`config.mk`:
```
export PLATFORM = ihp-sg13g2
export DESIGN_NAME = pixel_serializer_flat
export DESIGN_NICKNAME = d
export VERILOG_FILES = /design/src/rtl/pixel_serializer_if.sv /design/src/rtl/pixel_serializer.sv /design/src/flat_wrapper.sv
export SDC_FILE = /design/constraint.sdc
export NUM_CORES = 1
export LEC_CHECK = 0
export ABC_AREA = 1
export BUFFER_PORTS_ARGS = -buffer_cell sg13g2_buf_2
export CAP_MARGIN = 20
export CORE_MARGIN = 20
export CORE_UTILIZATION = 53
export DETAILED_ROUTE_END_ITERATION = 10
export PLACE_DENSITY = 0.78
export REMOVE_ABC_BUFFERS = 1
export SYNTH_ARGS = -nofsm -noshare
export SYNTH_HDL_FRONTEND = slang
export SYNTH_SLANG_ARGS = --single-unit
```
`constraint.sdc`:
```
create_clock -name dotclk_i -period 1 [get_ports dotclk_i]
set_input_delay 0.1 -clock dotclk_i [delete_from_list [all_inputs] [get_ports dotclk_i]]
set_output_delay 0.1 -clock dotclk_i [all_outputs]
set_load 0.005 [all_outputs]
```
`src/rtl/pixel_serializer_if.sv`:
```
// Source-side word handshake for pixel_serializer.
// The display fetch logic drives the master side; the serializer is the slave.
interface pixel_serializer_if #(
    parameter int DATA_W = 16
) ();
    logic [DATA_W-1:0] dat;        // fetched pixel word
    logic              dat_valid;  // dat holds a word on offer
    logic              dat_ready;  // serializer holding register can take it

    modport master (
        output dat,
        output dat_valid,
        input  dat_ready
    );

    modport slave (
        input  dat,
        input  dat_valid,
        output dat_ready
    );
endinterface

```
`src/rtl/pixel_serializer.sv`:
```
// Double-buffered pixel serializer sitting between display fetch and palette lookup.
// A holding register takes one word ahead over a valid/ready handshake; an active
// shifter emits one 1/2/4/8-bit pixel per enable_i strobe, MSB-first. The pixel
// depth is latched when a word moves into the shifter, so depth changes apply at
// word boundaries. A sticky underflow flag records strobes that found no pixel.
module pixel_serializer #(
    parameter int DATA_W  = 16,
    parameter int MAX_BPP = 8
) (
    input  logic               dotclk_i,
    input  logic               reset_i,
    pixel_serializer_if.slave  src,
    input  logic [1:0]         bpp_i,
    input  logic               enable_i,
    input  logic               flush_i,
    input  logic               clear_underflow_i,
    output logic [MAX_BPP-1:0] pix_o,
    output logic               pix_valid_o,
    output logic               pix_last_o,
    output logic               underflow_o
);

    localparam int LOG2_BPP = $clog2(MAX_BPP);
    localparam int REM_W    = $clog2(DATA_W) + 1;

    localparam logic [REM_W-1:0] REM_ZERO = '0;
    localparam logic [REM_W-1:0] REM_ONE  = REM_W'(1);

    // Active shifter, holding register and their bookkeeping.
    logic [DATA_W-1:0] sh_q,        sh_d;
    logic [DATA_W-1:0] hold_q,      hold_d;
    logic              hold_full_q, hold_full_d;
    logic [REM_W-1:0]  rem_q,       rem_d;
    logic [1:0]        bpp_l_q,     bpp_l_d;
    logic              underflow_q, underflow_d;

    logic              dat_ready;
    logic              accept;
    logic              load;
    logic [1:0]        bpp_eff;
    logic [MAX_BPP-1:0] pix_top;

    // Depth codes wider than the widest supported pixel collapse to MAX_BPP.
    always_comb begin
        if (32'(bpp_i) > LOG2_BPP) begin
            bpp_eff = 2'(LOG2_BPP);
        end else begin
            bpp_eff = bpp_i;
        end
    end

    // The holding register is writable only when empty and not being flushed.
    assign dat_ready     = ~hold_full_q & ~reset_i & ~flush_i;
    assign src.dat_ready = dat_ready;
    assign accept        = src.dat_valid & dat_ready;

    // Prime an idle shifter, or reload on the strobe that consumes the last pixel.
    assign load = hold_full_q &
                  ((rem_q == REM_ZERO) | (enable_i & (rem_q == REM_ONE)));

    // Pixel is the top (1 << bpp_l) bits of the shifter, right-justified.
    assign pix_top     = sh_q[DATA_W-1 -: MAX_BPP];
    assign pix_valid_o = (rem_q != REM_ZERO);
    assign pix_last_o  = (rem_q == REM_ONE);
    assign pix_o       = pix_valid_o ? (pix_top >> (MAX_BPP - (1 << bpp_l_q))) : '0;
    assign underflow_o = underflow_q;

    // Next-state: flush, then load/shift/drain of the shifter, refill, underflow.
    always_comb begin
        // NOTE: every _d takes its _q value first so no path through this block
        // leaves a variable unassigned and infers a latch.
        sh_d        = sh_q;
        hold_d      = hold_q;
        hold_full_d = hold_full_q;
        rem_d       = rem_q;
        bpp_l_d     = bpp_l_q;
        underflow_d = underflow_q;

        if (flush_i) begin
            // Discard everything in flight; the strobe is ignored this cycle.
            sh_d        = '0;
            rem_d       = '0;
            hold_full_d = 1'b0;
            if (clear_underflow_i) begin
                underflow_d = 1'b0;
            end
        end else begin
            if (load) begin
                sh_d        = hold_q;
                bpp_l_d     = bpp_eff;
                rem_d       = REM_W'(DATA_W >> bpp_eff);
                hold_full_d = 1'b0;
            end else if (enable_i && (rem_q > REM_ONE)) begin
                sh_d  = sh_q << (1 << bpp_l_q);
                rem_d = rem_q - REM_ONE;
            end else if (enable_i && (rem_q == REM_ONE)) begin
                rem_d = '0;
            end

            // Accept only happens into an empty holding register, so it never
            // collides with a load out of it.
            if (accept) begin
                hold_d      = src.dat;
                hold_full_d = 1'b1;
            end

            // A strobe with nothing to show sets the flag even if a prime
            // happens on the same edge; setting beats clearing.
            if (enable_i && (rem_q == REM_ZERO)) begin
                underflow_d = 1'b1;
            end else if (clear_underflow_i) begin
                underflow_d = 1'b0;
            end
        end
    end

    // State registers with synchronous reset to an empty, idle serializer.
    always_ff @(posedge dotclk_i) begin
        // NOTE: non-blocking assignments so every register updates from the
        // same pre-edge values regardless of statement order.
        if (reset_i) begin
            sh_q        <= '0;
            hold_q      <= '0;
            hold_full_q <= 1'b0;
            rem_q       <= '0;
            bpp_l_q     <= '0;
            underflow_q <= 1'b0;
        end else begin
            sh_q        <= sh_d;
            hold_q      <= hold_d;
            hold_full_q <= hold_full_d;
            rem_q       <= rem_d;
            bpp_l_q     <= bpp_l_d;
            underflow_q <= underflow_d;
        end
    end

endmodule
```
`src/flat_wrapper.sv`:
```
// flat-port wrapper written by rule: the top's interface ports become plain ports
module pixel_serializer_flat 
#(
    parameter int DATA_W  = 16,
    parameter int MAX_BPP = 8
)
  (dotclk_i, reset_i, bpp_i, enable_i, flush_i, clear_underflow_i, pix_o, pix_valid_o, pix_last_o, underflow_o, src_dat, src_dat_valid, src_dat_ready);
  pixel_serializer_if #(.DATA_W(DATA_W)) src_i ();
  input  logic dotclk_i;
  input  logic reset_i;
  input  logic [1:0] bpp_i;
  input  logic enable_i;
  input  logic flush_i;
  input  logic clear_underflow_i;
  output logic [MAX_BPP-1:0] pix_o;
  output logic pix_valid_o;
  output logic pix_last_o;
  output logic underflow_o;
  input wire logic [$bits(src_i.dat)-1:0] src_dat;
  input wire logic [$bits(src_i.dat_valid)-1:0] src_dat_valid;
  output wire logic [$bits(src_i.dat_ready)-1:0] src_dat_ready;
  assign src_i.dat = src_dat;
  assign src_i.dat_valid = src_dat_valid;
  assign src_dat_ready = src_i.dat_ready;
  pixel_serializer #(.DATA_W(DATA_W), .MAX_BPP(MAX_BPP)) u_core (.dotclk_i(dotclk_i), .reset_i(reset_i), .src(src_i), .bpp_i(bpp_i), .enable_i(enable_i), .flush_i(flush_i), .clear_underflow_i(clear_underflow_i), .pix_o(pix_o), .pix_valid_o(pix_valid_o), .pix_last_o(pix_last_o), .underflow_o(underflow_o));
endmodule
```
`ihp-sg13g2_excerpts/config.mk`:
```
# From ihp-sg13g2/config.mk (excerpt)
# A value set with ?= is a default, which the design's own settings replace.
export DONT_USE_CELLS += \
sg13g2_lgcp_1 \
sg13g2_sighold \
sg13g2_slgcp_1 \
sg13g2_dfrbp_2
export CORE_MARGIN ?= 17.5
export PLACE_DENSITY ?= 0.65
export MIN_ROUTING_LAYER    ?= Metal2
export MAX_ROUTING_LAYER    ?= Metal5
```
`ihp-sg13g2_excerpts/tech.lef`:
```
# From ihp-sg13g2/lef/sg13g2_tech.lef (excerpt)
LAYER Metal2
  TYPE ROUTING ;
  DIRECTION VERTICAL ;
  PITCH 0.48 ;
  WIDTH 0.20 ;
END Metal2
LAYER Metal3
  TYPE ROUTING ;
  DIRECTION HORIZONTAL ;
  PITCH 0.42 ;
  WIDTH 0.20 ;
END Metal3
LAYER Metal4
  TYPE ROUTING ;
  DIRECTION VERTICAL ;
  PITCH 0.48 ;
  WIDTH 0.20 ;
END Metal4
LAYER Metal5
  TYPE ROUTING ;
  DIRECTION HORIZONTAL ;
  PITCH 0.42 ;
  WIDTH 0.20 ;
END Metal5
# From ihp-sg13g2/lef/sg13g2_stdcell.lef (excerpt)
SITE CoreSite
  CLASS CORE ;
  SIZE 0.48 BY 3.78 ;
END CoreSite
```
`ihp-sg13g2_excerpts/setRC.tcl`:
```
# From ihp-sg13g2/setRC.tcl (excerpt)
# Resistance in kohm and capacitance in pF, per um of wire. Final timing uses extracted values instead.
set_layer_rc -layer Metal2 -resistance 2.53519E-03 -capacitance 1.69121E-04
set_layer_rc -layer Metal3 -resistance 1.54329E-03 -capacitance 1.82832E-04
set_layer_rc -layer Metal4 -resistance 6.31424E-04 -capacitance 1.66454E-04
set_layer_rc -layer Metal5 -resistance 6.84051E-04 -capacitance 8.57431E-05
set_wire_rc -signal -resistance 2.07259E-03 -capacitance 1.73072E-04
set_wire_rc -clock -resistance 2.48603E-03 -capacitance 1.44812E-04
```
`ihp-sg13g2_excerpts/cells.lib`:
```
/* An excerpt, not the whole library; the values are those that the flow read. It holds, for a
   selection of cell families, the type with the most total area after synthesis of the first run.
   It also covers part of the worst setup path after synthesis of the first run. Delay tables are
   given for some arcs of that path, cut to the rows and columns near its slews and loads. Further
   tables are examples, with their first few index points only. Other cells, attributes and tables
   are omitted. */
/* ihp-sg13g2/lib/sg13g2_stdcell_typ_1p20V_25C.lib */
library (sg13g2_stdcell_typ_1p20V_25C) {
  delay_model : table_lookup;
  capacitive_load_unit (1,pf);
  leakage_power_unit : "1pW";
  time_unit : "1ns";
  voltage_unit : "1V";
  input_threshold_pct_fall : 50;
  input_threshold_pct_rise : 50;
  nom_temperature : 25;
  nom_voltage : 1.2;
  output_threshold_pct_fall : 50;
  output_threshold_pct_rise : 50;
  slew_lower_threshold_pct_fall : 20;
  slew_lower_threshold_pct_rise : 20;
  slew_upper_threshold_pct_fall : 80;
  slew_upper_threshold_pct_rise : 80;
  operating_conditions (sg13g2_stdcell_typ_1p20V_25C) {
    process : 1;
    temperature : 25;
    voltage : 1.2;
  }
  power_lut_template (POWER_7x7ds1) {
    variable_1 : input_transition_time;
    variable_2 : total_output_net_capacitance;
  }
  lu_table_template (TIMING_DELAY_7x7ds1) {
    variable_1 : input_net_transition;
    variable_2 : total_output_net_capacitance;
  }
  power_lut_template (passive_POWER_7x1ds1) {
    variable_1 : input_transition_time;
  }
  cell (sg13g2_a21oi_1) {
    area : 9.072;
    cell_leakage_power : 114.477;
    pin (Y) {
      direction : "output";
      function : "!((A1*A2)+B1)";
      max_capacitance : 0.3;
    }
    pin (A1) {
      direction : "input";
      capacitance : 0.00301392;
    }
    pin (A2) {
      direction : "input";
      capacitance : 0.00304949;
    }
    pin (B1) {
      direction : "input";
      capacitance : 0.00287829;
    }
  }
  cell (sg13g2_a21oi_2) {
    area : 14.5152;
    pin (Y) {
      direction : "output";
      function : "!((A1*A2)+B1)";
      max_capacitance : 0.6;
      timing () {
        related_pin : "A2";
        timing_sense : negative_unate;
        timing_type : combinational;
        cell_rise (TIMING_DELAY_7x7ds1) {
          index_1 ("0.0186, 0.0966");
          index_2 ("0.001, 0.0468, 0.078");
          values ( \
            "0.0509954, 0.185723, 0.276053", \
            "0.0785486, 0.218856, 0.309313" \
          );
        }
      }
    }
    pin (A1) {
      direction : "input";
      capacitance : 0.00581304;
    }
    pin (A2) {
      direction : "input";
      capacitance : 0.00608028;
    }
    pin (B1) {
      direction : "input";
      capacitance : 0.00564011;
    }
  }
  cell (sg13g2_buf_8) {
    area : 23.5872;
    pin (X) {
      direction : "output";
      function : "A";
      max_capacitance : 2.4;
      timing () {
        related_pin : "A";
        timing_sense : positive_unate;
        timing_type : combinational;
        cell_rise (TIMING_DELAY_7x7ds1) {
          index_1 ("0.0186, 0.0966, 0.174");
          index_2 ("0.001, 0.1872");
          values ( \
            "0.0558704, 0.128711", \
            "0.0936785, 0.167695", \
            "0.118276, 0.194256" \
          );
        }
      }
    }
    pin (A) {
      direction : "input";
      capacitance : 0.00856578;
    }
  }
  cell (sg13g2_dfrbpq_1) {
    area : 48.9888;
    cell_leakage_power : 510.516;
    pin (Q) {
      direction : "output";
      function : "IQ";
      max_capacitance : 0.3;
      timing () {
        related_pin : "CLK";
        timing_sense : non_unate;
        timing_type : rising_edge;
        cell_fall (TIMING_DELAY_7x7ds1) {
          index_1 ("0.0186, 0.0966");
          index_2 ("0.001, 0.0234");
          values ( \
            "0.154285, 0.209118", \
            "0.191894, 0.246853" \
          );
        }
      }
    }
    pin (CLK) {
      direction : "input";
      capacitance : 0.00276968;
      internal_power () {
        rise_power (passive_POWER_7x1ds1) {
          index_1 ("0.0186, 0.0966, 0.174");
          values ( \
            "0.0110468, 0.0106605, 0.0106869" \
          );
        }
      }
    }
    pin (D) {
      direction : "input";
      capacitance : 0.00141962;
    }
    pin (RESET_B) {
      direction : "input";
      capacitance : 0.00508666;
    }
    ff (IQ,IQN) {
      clear : "RESET_B'";
      clocked_on : "CLK";
      next_state : "D";
    }
  }
  cell (sg13g2_nand2_1) {
    area : 7.2576;
    cell_leakage_power : 81.2456;
    pin (Y) {
      direction : "output";
      function : "!(A*B)";
      max_capacitance : 0.3;
      internal_power () {
        related_pin : "B";
        rise_power (POWER_7x7ds1) {
          index_1 ("0.0186, 0.0966");
          index_2 ("0.001, 0.0234");
          values ( \
            "0.00191815, 0.00206323", \
            "0.00176814, 0.00192937" \
          );
        }
      }
    }
    pin (A) {
      direction : "input";
      capacitance : 0.00288593;
    }
    pin (B) {
      direction : "input";
      capacitance : 0.00297812;
    }
  }
  cell (sg13g2_nand2_2) {
    area : 10.8864;
    pin (Y) {
      direction : "output";
      function : "!(A*B)";
      max_capacitance : 0.6;
      timing () {
        related_pin : "A";
        timing_sense : negative_unate;
        timing_type : combinational;
        cell_fall (TIMING_DELAY_7x7ds1) {
          index_1 ("0.0186, 0.0966");
          index_2 ("0.001, 0.0468, 0.078");
          values ( \
            "0.027759, 0.128487, 0.194985", \
            "0.0486642, 0.169885, 0.237191" \
          );
        }
      }
    }
    pin (A) {
      direction : "input";
      capacitance : 0.00559162;
    }
    pin (B) {
      direction : "input";
      capacitance : 0.00571313;
    }
  }
  cell (sg13g2_nor2_1) {
    area : 7.2576;
    cell_leakage_power : 82.9235;
    pin (Y) {
      direction : "output";
      function : "!(A+B)";
      max_capacitance : 0.3;
    }
    pin (A) {
      direction : "input";
      capacitance : 0.00304068;
    }
    pin (B) {
      direction : "input";
      capacitance : 0.00291906;
    }
  }
  cell (sg13g2_nor2_2) {
    area : 10.8864;
    pin (Y) {
      direction : "output";
      function : "!(A+B)";
      max_capacitance : 0.3;
      timing () {
        related_pin : "A";
        timing_sense : negative_unate;
        timing_type : combinational;
        cell_rise (TIMING_DELAY_7x7ds1) {
          index_1 ("0.0186, 0.0966, 0.174");
          index_2 ("0.001, 0.0234");
          values ( \
            "0.0393946, 0.106203", \
            "0.0627281, 0.136898", \
            "0.0745904, 0.16073" \
          );
        }
      }
    }
    pin (A) {
      direction : "input";
      capacitance : 0.00580332;
    }
    pin (B) {
      direction : "input";
      capacitance : 0.00560432;
    }
  }
  cell (sg13g2_nor2b_2) {
    area : 12.7008;
    pin (Y) {
      direction : "output";
      function : "!(A+!B_N)";
      max_capacitance : 0.6;
      timing () {
        related_pin : "B_N";
        timing_sense : positive_unate;
        timing_type : combinational;
        cell_fall (TIMING_DELAY_7x7ds1) {
          index_1 ("0.0186, 0.0966");
          index_2 ("0.001, 0.0468, 0.078");
          values ( \
            "0.0700496, 0.129777, 0.165906", \
            "0.10684, 0.167617, 0.203814" \
          );
        }
      }
    }
    pin (A) {
      direction : "input";
      capacitance : 0.00567165;
    }
    pin (B_N) {
      direction : "input";
      capacitance : 0.00268047;
    }
  }
}
```
* The excerpt's cells in the synthesized netlist of the first run *
instances and area
  library cell                   number  area (µm²)
  dfrbpq_1                       41      2,008.5
  nand2_1                        62      450.0
  nor2_1                         62      450.0
  a21oi_1                        44      399.2
  nand2_2                        8       87.1
  nor2_2                         7       76.2
  buf_8                          2       47.2
  nor2b_2                        2       25.4
  a21oi_2                        1       14.5
  types not in the excerpt (18)  128     1,048.3
  all cells                      357     4,606.3

* Cell delays on the worst setup path before layout of the first run *
OpenSTA, ideal clock, no wires.

start of the path
  path kind = flip-flop to flip-flop
  launch clock arrival = 0.0000 ns

arc by arc
  library cell  arc       edges         slew at the input (ns)  load capacitance (pF)  arc delay (ns)  arrival at the output (ns)
  dfrbpq_1      CLK to Q  rise to fall  0.0000                  0.0138                 0.1766          0.1766
  nor2_2        A to Y    fall to rise  0.0511                  0.0089                 0.0737          0.2503
  nand2_2       B to Y    rise to fall  0.0584                  0.0194                 0.0885          0.3388
  nor3_2        C to Y    fall to rise  0.0724                  0.0145                 0.1244          0.4633
  buf_8         A to X    rise to rise  0.1316                  0.0379                 0.1196          0.5829
  buf_8         A to X    rise to rise  0.0370                  0.0332                 0.0774          0.6604
  nand2_2       A to Y    rise to fall  0.0307                  0.0026                 0.0347          0.6951
  nor2b_2       B_N to Y  fall to fall  0.0236                  0.0060                 0.0789          0.7740
  a21oi_2       A2 to Y   fall to rise  0.0341                  0.0014                 0.0577          0.8316

at the end point
  arrival = 0.8316 ns
  required time = 0.8756 ns
  path slack = 0.0440 ns

==> results_dict.tcl, run 1 <==
set metrics [dict create \
    status "finished, violations left" \
    violations "setup timing" \
    syn-cell-area_sq_mm 0.004607 \
    ir_drop_v 0.006511 \
    start_util_pct 57.20 \
    grtUsagemetal2_pct 21.73 \
    antenna_found_initial 0 \
    critPathMostFrequentCell "buf_2" \
    hp-class "in -> reg" \
    fin_setup_tns_ns -5.465 \
    taps 0 \
    stdcell_area_sq_mm 0.006261 \
    post_drt_via_cell_ratio 5.734 \
    finalMaxSlewViolations 0 \
    die_area_sq_mm 0.01775 \
    layout.nets 542 \
    busiest_layer "Metal2" \
    gr-usage-all-layers_pct 8.274 \
    sw_frac_of_total_pct 18.92 \
    final-setup-viol-count 34 \
    max_freq_mhz 820.3 \
    endpoint_kind "output port" \
    placed_cell_area_sq_mm 0.005438 \
    arrival_ns 1.12 \
    crit_buf_inv 5 \
    finClkSkew_ns 0.008272 \
    internal-power_mw 2.799 \
    clock_latency_ns 0.23 \
    dp_hpwl_mm 7.681 \
    critPathMaxFanout 6 \
    rsz0062_at_grt "yes" \
    leakage_nw 153.7 \
    io_buffers 35 \
    p_per_area_mw_per_mm2 551.4 \
    required_ns 0.90 \
    worst_slack_ns -0.2191 \
    ys_ff_latch 41 \
    io_pins 36 \
    post_drt_wl_per_cell_microns 22.55 \
    maxSlewHeadroom_pct 92.19 \
    vias 2999 \
    grt_max_degree 9 \
    sequentialPowerShare_pct 66.3 \
    cts_tree "built" \
    die_h_microns 133.2 \
    slowest_delay_ns 0.20 \
    fillers 350 \
    core_region_area_sq_mm 0.008054 \
    layout_min_cycle_time_ns 1.219 \
    numCtsBuffers 9 \
    antenna_left 0 \
    grt_use_metal3_pct 12.24 \
    htreeDepth 3 \
    final_hold_viol_count 0 \
    fanout_violations 0 \
    p_switching_uw 653.4 \
    row_count 23 \
    critPathLaunchType "register" \
    syn_inst 357 \
    clock_path_buffers 2 \
    worstSetupPathType "reg -> out" \
    drt_pass1_iterations 4 \
    grt_pass1_vias 2770 \
    diodes 0 \
    finalCritPeriodShare_pct 121.9 \
    area_growth_pct 35.92 \
    grt_use_metal4_pct 0.3733 \
    power_frac_comb_pct 11.6 \
    power_mw 3.453 \
    cts_root_buffer "buf_4" \
    post-route-util_pct 77.74 \
    synth_warnings 1 \
    grt_pass1_wl_mm 16.49 \
    wirelength_mm 11.80 \
    slowest_stage "dfrbpq_2" \
    p_clk_share_pct 22.0 \
    drive_above_1_share_pct 25.81 \
    critPathTopFamily "buffers and inverters" \
    syn_avg_cell_area_sq_um 12.90 \
    grt_remaining_overflow 0 \
    drc 0 \
    maxCapViolations 0 \
    tightest_slew_ns 0.1958 \
    path_clk_slew_ns 0.05 \
    synth.yosys.seq_area_share_pct 43.60 \
    die_w_microns 133.2 \
    crit_path_cell_trace "nor2_2, nand2_2, buf_2, nor2_2, buf_2, inv_4, buf_1, nand3b_1, o21ai_1, buf_2" \
    cts_sinks 41 \
    ys_types 27 \
    drtIter0Drc 205 \
    gp_congestion 0.5039 \
]
kinds of logic after synthesis:
family | after synthesis | share of synthesized area, %
DFF | 41 | 43.60
other | 1 | 0.1576
and+or+nand+nor | 170 | 29.62
AOI/OAI and AO/OA | 89 | 18.11
buffers and inverters | 56 | 8.508
Yosys cell counts:
cell,count,area (sq um)
buf_8,2,47.17
a21oi_1,44,399.2
buf_1,4,29.03
buf_2,4,36.29
inv_4,1,10.89
nor2b_2,2,25.40
inv_2,3,21.77
nor2b_1,4,36.29
nand2_1,62,450.0
nand3_1,13,117.9
o21ai_1,32,290.3
a21oi_2,1,14.52
nor3_2,1,16.33
nor2_2,7,76.20
nand3b_1,1,12.70
nor2_1,62,450.0
buf_4,2,29.03
dfrbpq_1,41,2009
a22oi_1,12,130.2
nor3_1,4,36.29
tiehi,1,7.258
and2_1,1,9.072
or2_1,1,9.072
inv_1,40,217.7
nand4_1,1,10.89
nand2b_1,3,27.22
nand2_2,8,87.09
registers in the layout, summed over array words and instances, names as in the netlist:
signal,cells
u_core.rem_q,5
u_core.hold_full_q,1
u_core.bpp_l_q,2
u_core.sh_q,16
u_core.hold_q,16
u_core.underflow_o,1
power by group through the flow:
| stage | registers (mW) | logic [mW] | clock network [mW] |
|---|---|---|---|
| 5_1_grt | 2.29 | 0.434 | 0.840 |
| 3_5_place_dp | 2.32 | 0.272 | 0 |
| 2_1_floorplan | 2.31 | 0.141 | 0 |
| 3_3_place_gp | 2.32 | 0.265 | 0 |
| 4_1_cts | 2.29 | 0.320 | 0.766 |
| 6_report | 2.29 | 0.401 | 0.761 |
cell usage in the layout, fill, tap and decap left out, drive strengths merged:
cell type	count
nand2	70
a22oi	12
inv	51
nor2b	6
dfrbpq	41
or2	1
nand3	13
nor2	69
nand3b	1
and2	1
nor3	5
nand2b	3
nand4	1
tiehi	41
buf	130
o21ai	32
a21oi	45
dlygate4sd3	1
layout make-up:
type,instances,area (sq um),area share [%]
clock buffers,9,130.6,2.086
clock inverters,7,38.10,0.6085
inverters,44,261.3,4.173
multi-input cells,259,2328,37.18
flip-flops and latches,41,2019,32.25
tie cells,41,297.6,4.752
repair buffers,122,1187,18.95
per-layer routing:
layer	up-vias	routed length, microns	part of all wire [%]
Metal1	1479	-	-
Metal2	1331	5834	49
Metal3	189	4799	41
Metal4	0	1162	9.9
Metal5	-	0	0
worst min-delay path, delay by kind of cell:
family / cells / cell delay (ns)
compound gates: 1 / 0.05
buf+inv: 1 / 0.05
simple gates: 1 / 0.06
final timing paths:
| kind | start | to | slack [ns] | cells past startpoint |
|---|---|---|---|---|
| setup / recovery | u_core.rem_q[4] | pix_o[1] | -0.22 | 10 |
| hold / removal | clear_underflow_i | u_core.underflow_o | 0.07 | 3 |
| setup reg to reg | u_core.rem_q[4] | u_core.bpp_l_q[0] | -0.21 | 10 |
| hold reg to reg | u_core.hold_q[2] | u_core.hold_q[2] | 0.29 | 2 |
metrics by stage:
stage,cells,setup WS (ns),hold slack [ns]
floorplan,385,-0.3198,0.1527
global placement,463,-0.01068,0.2315
detailed placement,463,-0.04245,0.2384
CTS,508,-0.1237,0.06259
global route,523,-0.3176,0.04991
finish,523,-0.2191,0.06951
what timing repair did:
item / in CTS / in global routing
hold buffers: 1 / 0
pin swaps: 15 / 20
gates resized for setup: 29 / 40
setup buffers: 31 / 19
gates cloned: 0 / 0
setup endpoints to repair: 30 / 34
endpoints found under the hold margin: 1 / 0
Power figures use the tool's default switching activity.
==> run 2: changes to the inputs <==
- CTS_CLUSTER_DIAMETER: default -> 80
- TNS_END_PERCENT: default -> 20
==> results_dict.tcl, run 2 (synthesis results as in run 1) <==
set metrics [dict create \
    status "finished, violations left" \
    violations "setup timing" \
    metal3_length_mm 4.362 \
    drtIter0Drc 168 \
    routed-wl-metal4_microns 533 \
    cts_root_buffer "buf_4" \
    reg2reg_to "u_core.sh_q[10]" \
    grt_pass1_vias 2687 \
    p_switching_uw 620.4 \
    grt_pass1_wl_mm 16.12 \
    internal-power_mw 2.758 \
    p_clk_share_pct 22.5 \
    rsz0062_at_grt "yes" \
    clock_path_buffers 2 \
    worstSetupPathType "reg -> out" \
    grt_max_degree 9 \
    post-route-util_pct 73.60 \
    max_freq_mhz 836.2 \
    critPathTopFamily "buffers and inverters" \
    placed_cell_area_sq_mm 0.005438 \
    final_cell_mix "61 x nand2_1, 58 x nor2_1, 49 x buf_2" \
    drive_above_1_share_pct 20.51 \
    tightest_slew_ns 0.1778 \
    post_drt_via_cell_ratio 5.428 \
    maxSlewHeadroom_pct 92.91 \
    io_pins 36 \
    finalCritPeriodShare_pct 119.6 \
    htreeDepth 3 \
    diodes 0 \
    gr-usage-all-layers_pct 8.084 \
    power_frac_comb_pct 9.8 \
    antenna_found_initial 0 \
    wirelength_mm 10.22 \
    critPathMostFrequentCell "buf_2" \
    whs_path_depth 3 \
    maxCapViolations 0 \
    worst_slack_ns -0.1958 \
    finClkSkew_ns 0.005975 \
    hold_end "u_core.hold_q[4]" \
    critPathLaunchType "register" \
    cts_sinks 41 \
    die_area_sq_mm 0.01775 \
    grt_remaining_overflow 0 \
    final_hold_viol_count 0 \
    layout_min_cycle_time_ns 1.196 \
    die_h_microns 133.2 \
    post_drt_wl_per_cell_microns 20.17 \
    hp-class "in -> reg" \
    crit_path_start "u_core.rem_q[2]" \
    pre_cts_slack_ns -0.04245 \
    hold_slack_ns 0.07157 \
    final_common_cell "nand2_1" \
    crit_path_cell_trace "nor2_2, nand2_2, buf_2, nor2_2, buf_2, inv_4, nand2_2, buf_1, nor2b_1, buf_2" \
    final-setup-viol-count 32 \
    endpoint_kind "output port" \
    start_util_pct 57.20 \
    numCtsBuffers 9 \
    clock_latency_ns 0.23 \
    antenna_left 0 \
    path_clk_slew_ns 0.05 \
    row_count 23 \
    ff2ff_setup_slack_ns -0.14 \
    dp_hpwl_mm 7.681 \
    cts_tree "built" \
    taps 0 \
    drc 0 \
    r2r-start "u_core.bpp_l_q[0]" \
    p_per_area_mw_per_mm2 569.9 \
    slowest_delay_ns 0.19 \
    stdcell_area_sq_mm 0.005928 \
    area_growth_pct 28.67 \
    crit_buf_inv 5 \
    vias 2752 \
    drt_pass1_iterations 4 \
    core_region_area_sq_mm 0.008054 \
    io_buffers 35 \
    die_w_microns 133.2 \
    finalMaxSlewViolations 0 \
    highest_layer "Metal5" \
    critPathMaxFanout 8 \
    layout.nets 526 \
    r2r_cells 10 \
    required_ns 0.90 \
    sequentialPowerShare_pct 67.8 \
    gp_congestion 0.5039 \
    fanout_violations 0 \
    min_from "src_dat[4]" \
    wl_metal2_mm 5.307 \
    arrival_ns 1.10 \
    largest_registers "u_core.hold_q (16), u_core.sh_q (16), u_core.rem_q (5)" \
    leakage_nw 162.7 \
    sw_frac_of_total_pct 18.36 \
    ir_drop_v 0.008229 \
    slowest_stage "dfrbpq_2" \
]
run 2: cell types whose count changed in the layout (fill, tap and decap cells not counted), sizes merged:
| cell | before | now |
|---|---|---|
| buf | 130 | 114 |
run 2: stage by stage:
| stage | total power, mW | cells | TNS, ns |
|---|---|---|---|
| after global routing | 3.488 | 507 | -5.086 |
| after detailed placement | 2.588 | 463 | -0.5195 |
| final | 3.378 | 507 | -2.962 |
| after floorplan | 2.455 | 385 | -7.504 |
| after global placement | 2.580 | 463 | -0.03289 |
| after CTS | 3.356 | 500 | -1.536 |
run 2: how the worst max path moves through the flow:
stage / slack [ns] / depth (start not counted) / end
detailed placement: -0.04 / 8 / pix_o[0]
global route: -0.26 / 10 / pix_o[7]
floorplan: -0.32 / 6 / u_core.hold_q[0]
CTS: -0.12 / 7 / pix_o[0]
global placement: -0.01 / 8 / pix_o[0]
finish: -0.20 / 10 / pix_o[7]
run 2: power by group through the flow:
| stage | Clock, mW | Combinational, mW | Sequential [mW] |
|---|---|---|---|
| 3_5_place_dp | 0 | 0.272 | 2.32 |
| 3_3_place_gp | 0 | 0.265 | 2.32 |
| 5_1_grt | 0.835 | 0.364 | 2.29 |
| 6_report | 0.760 | 0.330 | 2.29 |
| 2_1_floorplan | 0 | 0.141 | 2.31 |
| 4_1_cts | 0.766 | 0.302 | 2.29 |
run 2: cell type report:
| class | count | area (sq um) |
|---|---|---|
| tie cells | 41 | 297.6 |
| flip-flops and latches | 41 | 2019 |
| repair buffers | 106 | 952.6 |
| multi-input cells | 259 | 2228 |
| clock buffers | 9 | 130.6 |
| inverters | 44 | 261.3 |
| clock inverters | 7 | 38.10 |
| fillers | 395 | 2126 |
run 2: per-layer routing:
| layer | global-route usage [%] | vias up |
|---|---|---|
| Metal4 | 0 | 2 |
| Metal2 | 21.25 | 1220 |
| Metal3 | 12.22 | 91 |
| Metal5 | 0 | - |
| Metal1 | - | 1439 |
run 2: timing repair:
action                                  in CTS  in global routing
hold endpoints to repair                     1                  0
pin swaps                                    9                 11
endpoints found under the setup margin      30                 34
hold buffers                                 1                  0
gates resized for setup                     19                 11
setup buffers                               21                  7
run 2: tightest hold or removal path, cell delays in order:
cell     delay [ns]
buf_2          0.06
o21ai_1        0.08
a21oi_1        0.03
==> run 3: changes to the inputs <==
- CTS_CLUSTER_DIAMETER: 80 -> default
- PLACE_DENSITY: 0.78 -> 0.87
- RECOVER_POWER: default -> 100
==> results_dict.tcl, run 3 (synthesis results as in run 1) <==
set metrics [dict create \
    leakage_nw 164.5 \
    finalMaxSlewViolations 0 \
    io_buffers 35 \
    endpoint_kind "register" \
    hold_slack_ns 0.07350 \
    largest_registers "u_core.hold_q (16), u_core.sh_q (16), u_core.rem_q (5)" \
    power_frac_comb_pct 9.8 \
    wirelength_mm 10.78 \
    drc 0 \
    taps 0 \
    cts_tree "built" \
    gp_congestion 0.4850 \
    finClkSkew_ns 0.006363 \
    diodes 0 \
    p_per_area_mw_per_mm2 570.5 \
    drtIter0Drc 194 \
    worstSetupPathType "reg -> reg" \
    placed_cell_area_sq_mm 0.005483 \
    grt_pass1_wl_mm 16.70 \
    maxSlewHeadroom_pct 91.48 \
    layout_min_cycle_time_ns 1.153 \
    wl_metal2_mm 5.614 \
    die_area_sq_mm 0.01775 \
    sequentialPowerShare_pct 67.8 \
    final_common_cell "nor2_1" \
    crit_path_cell_trace "nor2_2, nand2_2, nor2_2, buf_1, buf_1, buf_1, buf_1, buf_1, nand3_1, a21oi_1" \
    final-setup-viol-count 32 \
    clock_path_buffers 2 \
    clock_latency_ns 0.23 \
    critPathMostFrequentCell "buf_1" \
    routed-wl-metal4_microns 862 \
    arrival_ns 1.26 \
    cts_sinks 41 \
    critPathTopFamily "simple AND/OR/NAND/NOR gates" \
    cts_root_buffer "buf_4" \
    drive_above_1_share_pct 21.60 \
    fanout_violations 0 \
    final_cell_mix "56 x nor2_1, 55 x nand2_1, 47 x buf_1" \
    internal-power_mw 2.752 \
    grt_use_metal3_pct 12.02 \
    io_pins 36 \
    path_clk_slew_ns 0.05 \
    slowest_delay_ns 0.19 \
    ir_drop_v 0.005862 \
    max_freq_mhz 867.7 \
    numCtsBuffers 9 \
    critPathLaunchType "register" \
    maxCapViolations 0 \
    vias 2760 \
    worst_slack_ns -0.1525 \
    grt_remaining_overflow 0 \
    fin_setup_tns_ns -2.577 \
    hp-class "in -> reg" \
    finalCritPeriodShare_pct 115.3 \
    slowest_stage "dfrbpq_2" \
    grt_use_metal4_pct 0.3200 \
    stdcell_area_sq_mm 0.005920 \
    p_switching_uw 625.5 \
    area_growth_pct 28.52 \
    post_drt_via_cell_ratio 5.520 \
    drt_pass1_iterations 5 \
    required_ns 1.10 \
    die_w_microns 133.2 \
    violations "setup timing" \
    grtUsagemetal2_pct 22.40 \
    critPathMaxFanout 5 \
    final_hold_viol_count 0 \
    metal3_length_mm 4.259 \
    status "finished, violations left" \
    antenna_left 0 \
    busiest_layer "Metal2" \
    rsz0062_at_grt "yes" \
    antenna_found_initial 0 \
    p_clk_share_pct 22.3 \
    post_drt_wl_per_cell_microns 21.55 \
    core_region_area_sq_mm 0.008054 \
    dp_hpwl_mm 8.159 \
    start_util_pct 57.20 \
    gr-usage-all-layers_pct 8.343 \
    htreeDepth 3 \
    grt_pass1_vias 2737 \
    crit_buf_inv 5 \
    grt_max_degree 9 \
    layout.nets 519 \
    tightest_slew_ns 0.2136 \
    die_h_microns 133.2 \
    sw_frac_of_total_pct 18.52 \
    row_count 23 \
]
[run 3: metrics by stage]
step	power, mW	std cells	utilization (%)	setup slack (ns)
after global placement	2.579	466	68.08	0.01094
final	3.378	500	73.51	-0.1525
after floorplan	2.455	385	-	-0.3198
after global routing	3.486	500	73.51	-0.2295
after CTS	3.350	493	71.82	-0.1164
after detailed placement	2.592	466	68.08	-0.07220
[run 3: final cells by class]
class	count	area (sq um)
Inverter	44	261.3
Multi-Input combinational cell	259	2275
Timing Repair Buffer	99	899.9
Tie cell	41	297.6
Fill cell	388	2134
Clock buffer	9	130.6
Sequential cell	41	2018
Clock inverter	7	38.10
[run 3: what timing repair did]
action | 4_1_cts | 5_1_grt
setup endpoints to repair | 25 | 35
hold endpoints to repair | 1 | 0
resized for setup | 16 | 18
setup buffers | 11 | 7
hold buffers | 1 | 0
pin swaps | 12 | 7
[run 3: final timing paths]
check | start | endpoint | slack, ns | cells past startpoint
max | u_core.rem_q[2] | u_core.underflow_o | -0.15 | 10
min | src_dat[8] | u_core.hold_q[8] | 0.07 | 3
max reg2reg | u_core.rem_q[2] | u_core.underflow_o | -0.15 | 10
min reg2reg | u_core.hold_q[6] | u_core.hold_q[6] | 0.29 | 2
[run 3: per-layer routing]
layer	share of wire, %	vias up
Metal5	0.36	-
Metal4	8.0	9
Metal3	40	139
Metal2	52	1188
Metal1	-	1424
[run 3: worst register-to-register path, delay by kind of cell (launching register included)]
family | cells | stage delay (ns)
buffers and inverters | 5 | 0.36
AND/OR/NAND/NOR | 4 | 0.38
AO/OA/AOI/OAI | 1 | 0.08
flip-flops | 1 | 0.19
[run 3: power by group through the flow]
stage               registers [mW]  clock network [mW]  logic (mW)
global route                  2.29               0.832       0.362
floorplan                     2.31                   0       0.141
detailed placement            2.32                   0       0.275
global placement              2.31                   0       0.264
finish                        2.29               0.755       0.332
CTS                           2.29               0.766       0.295
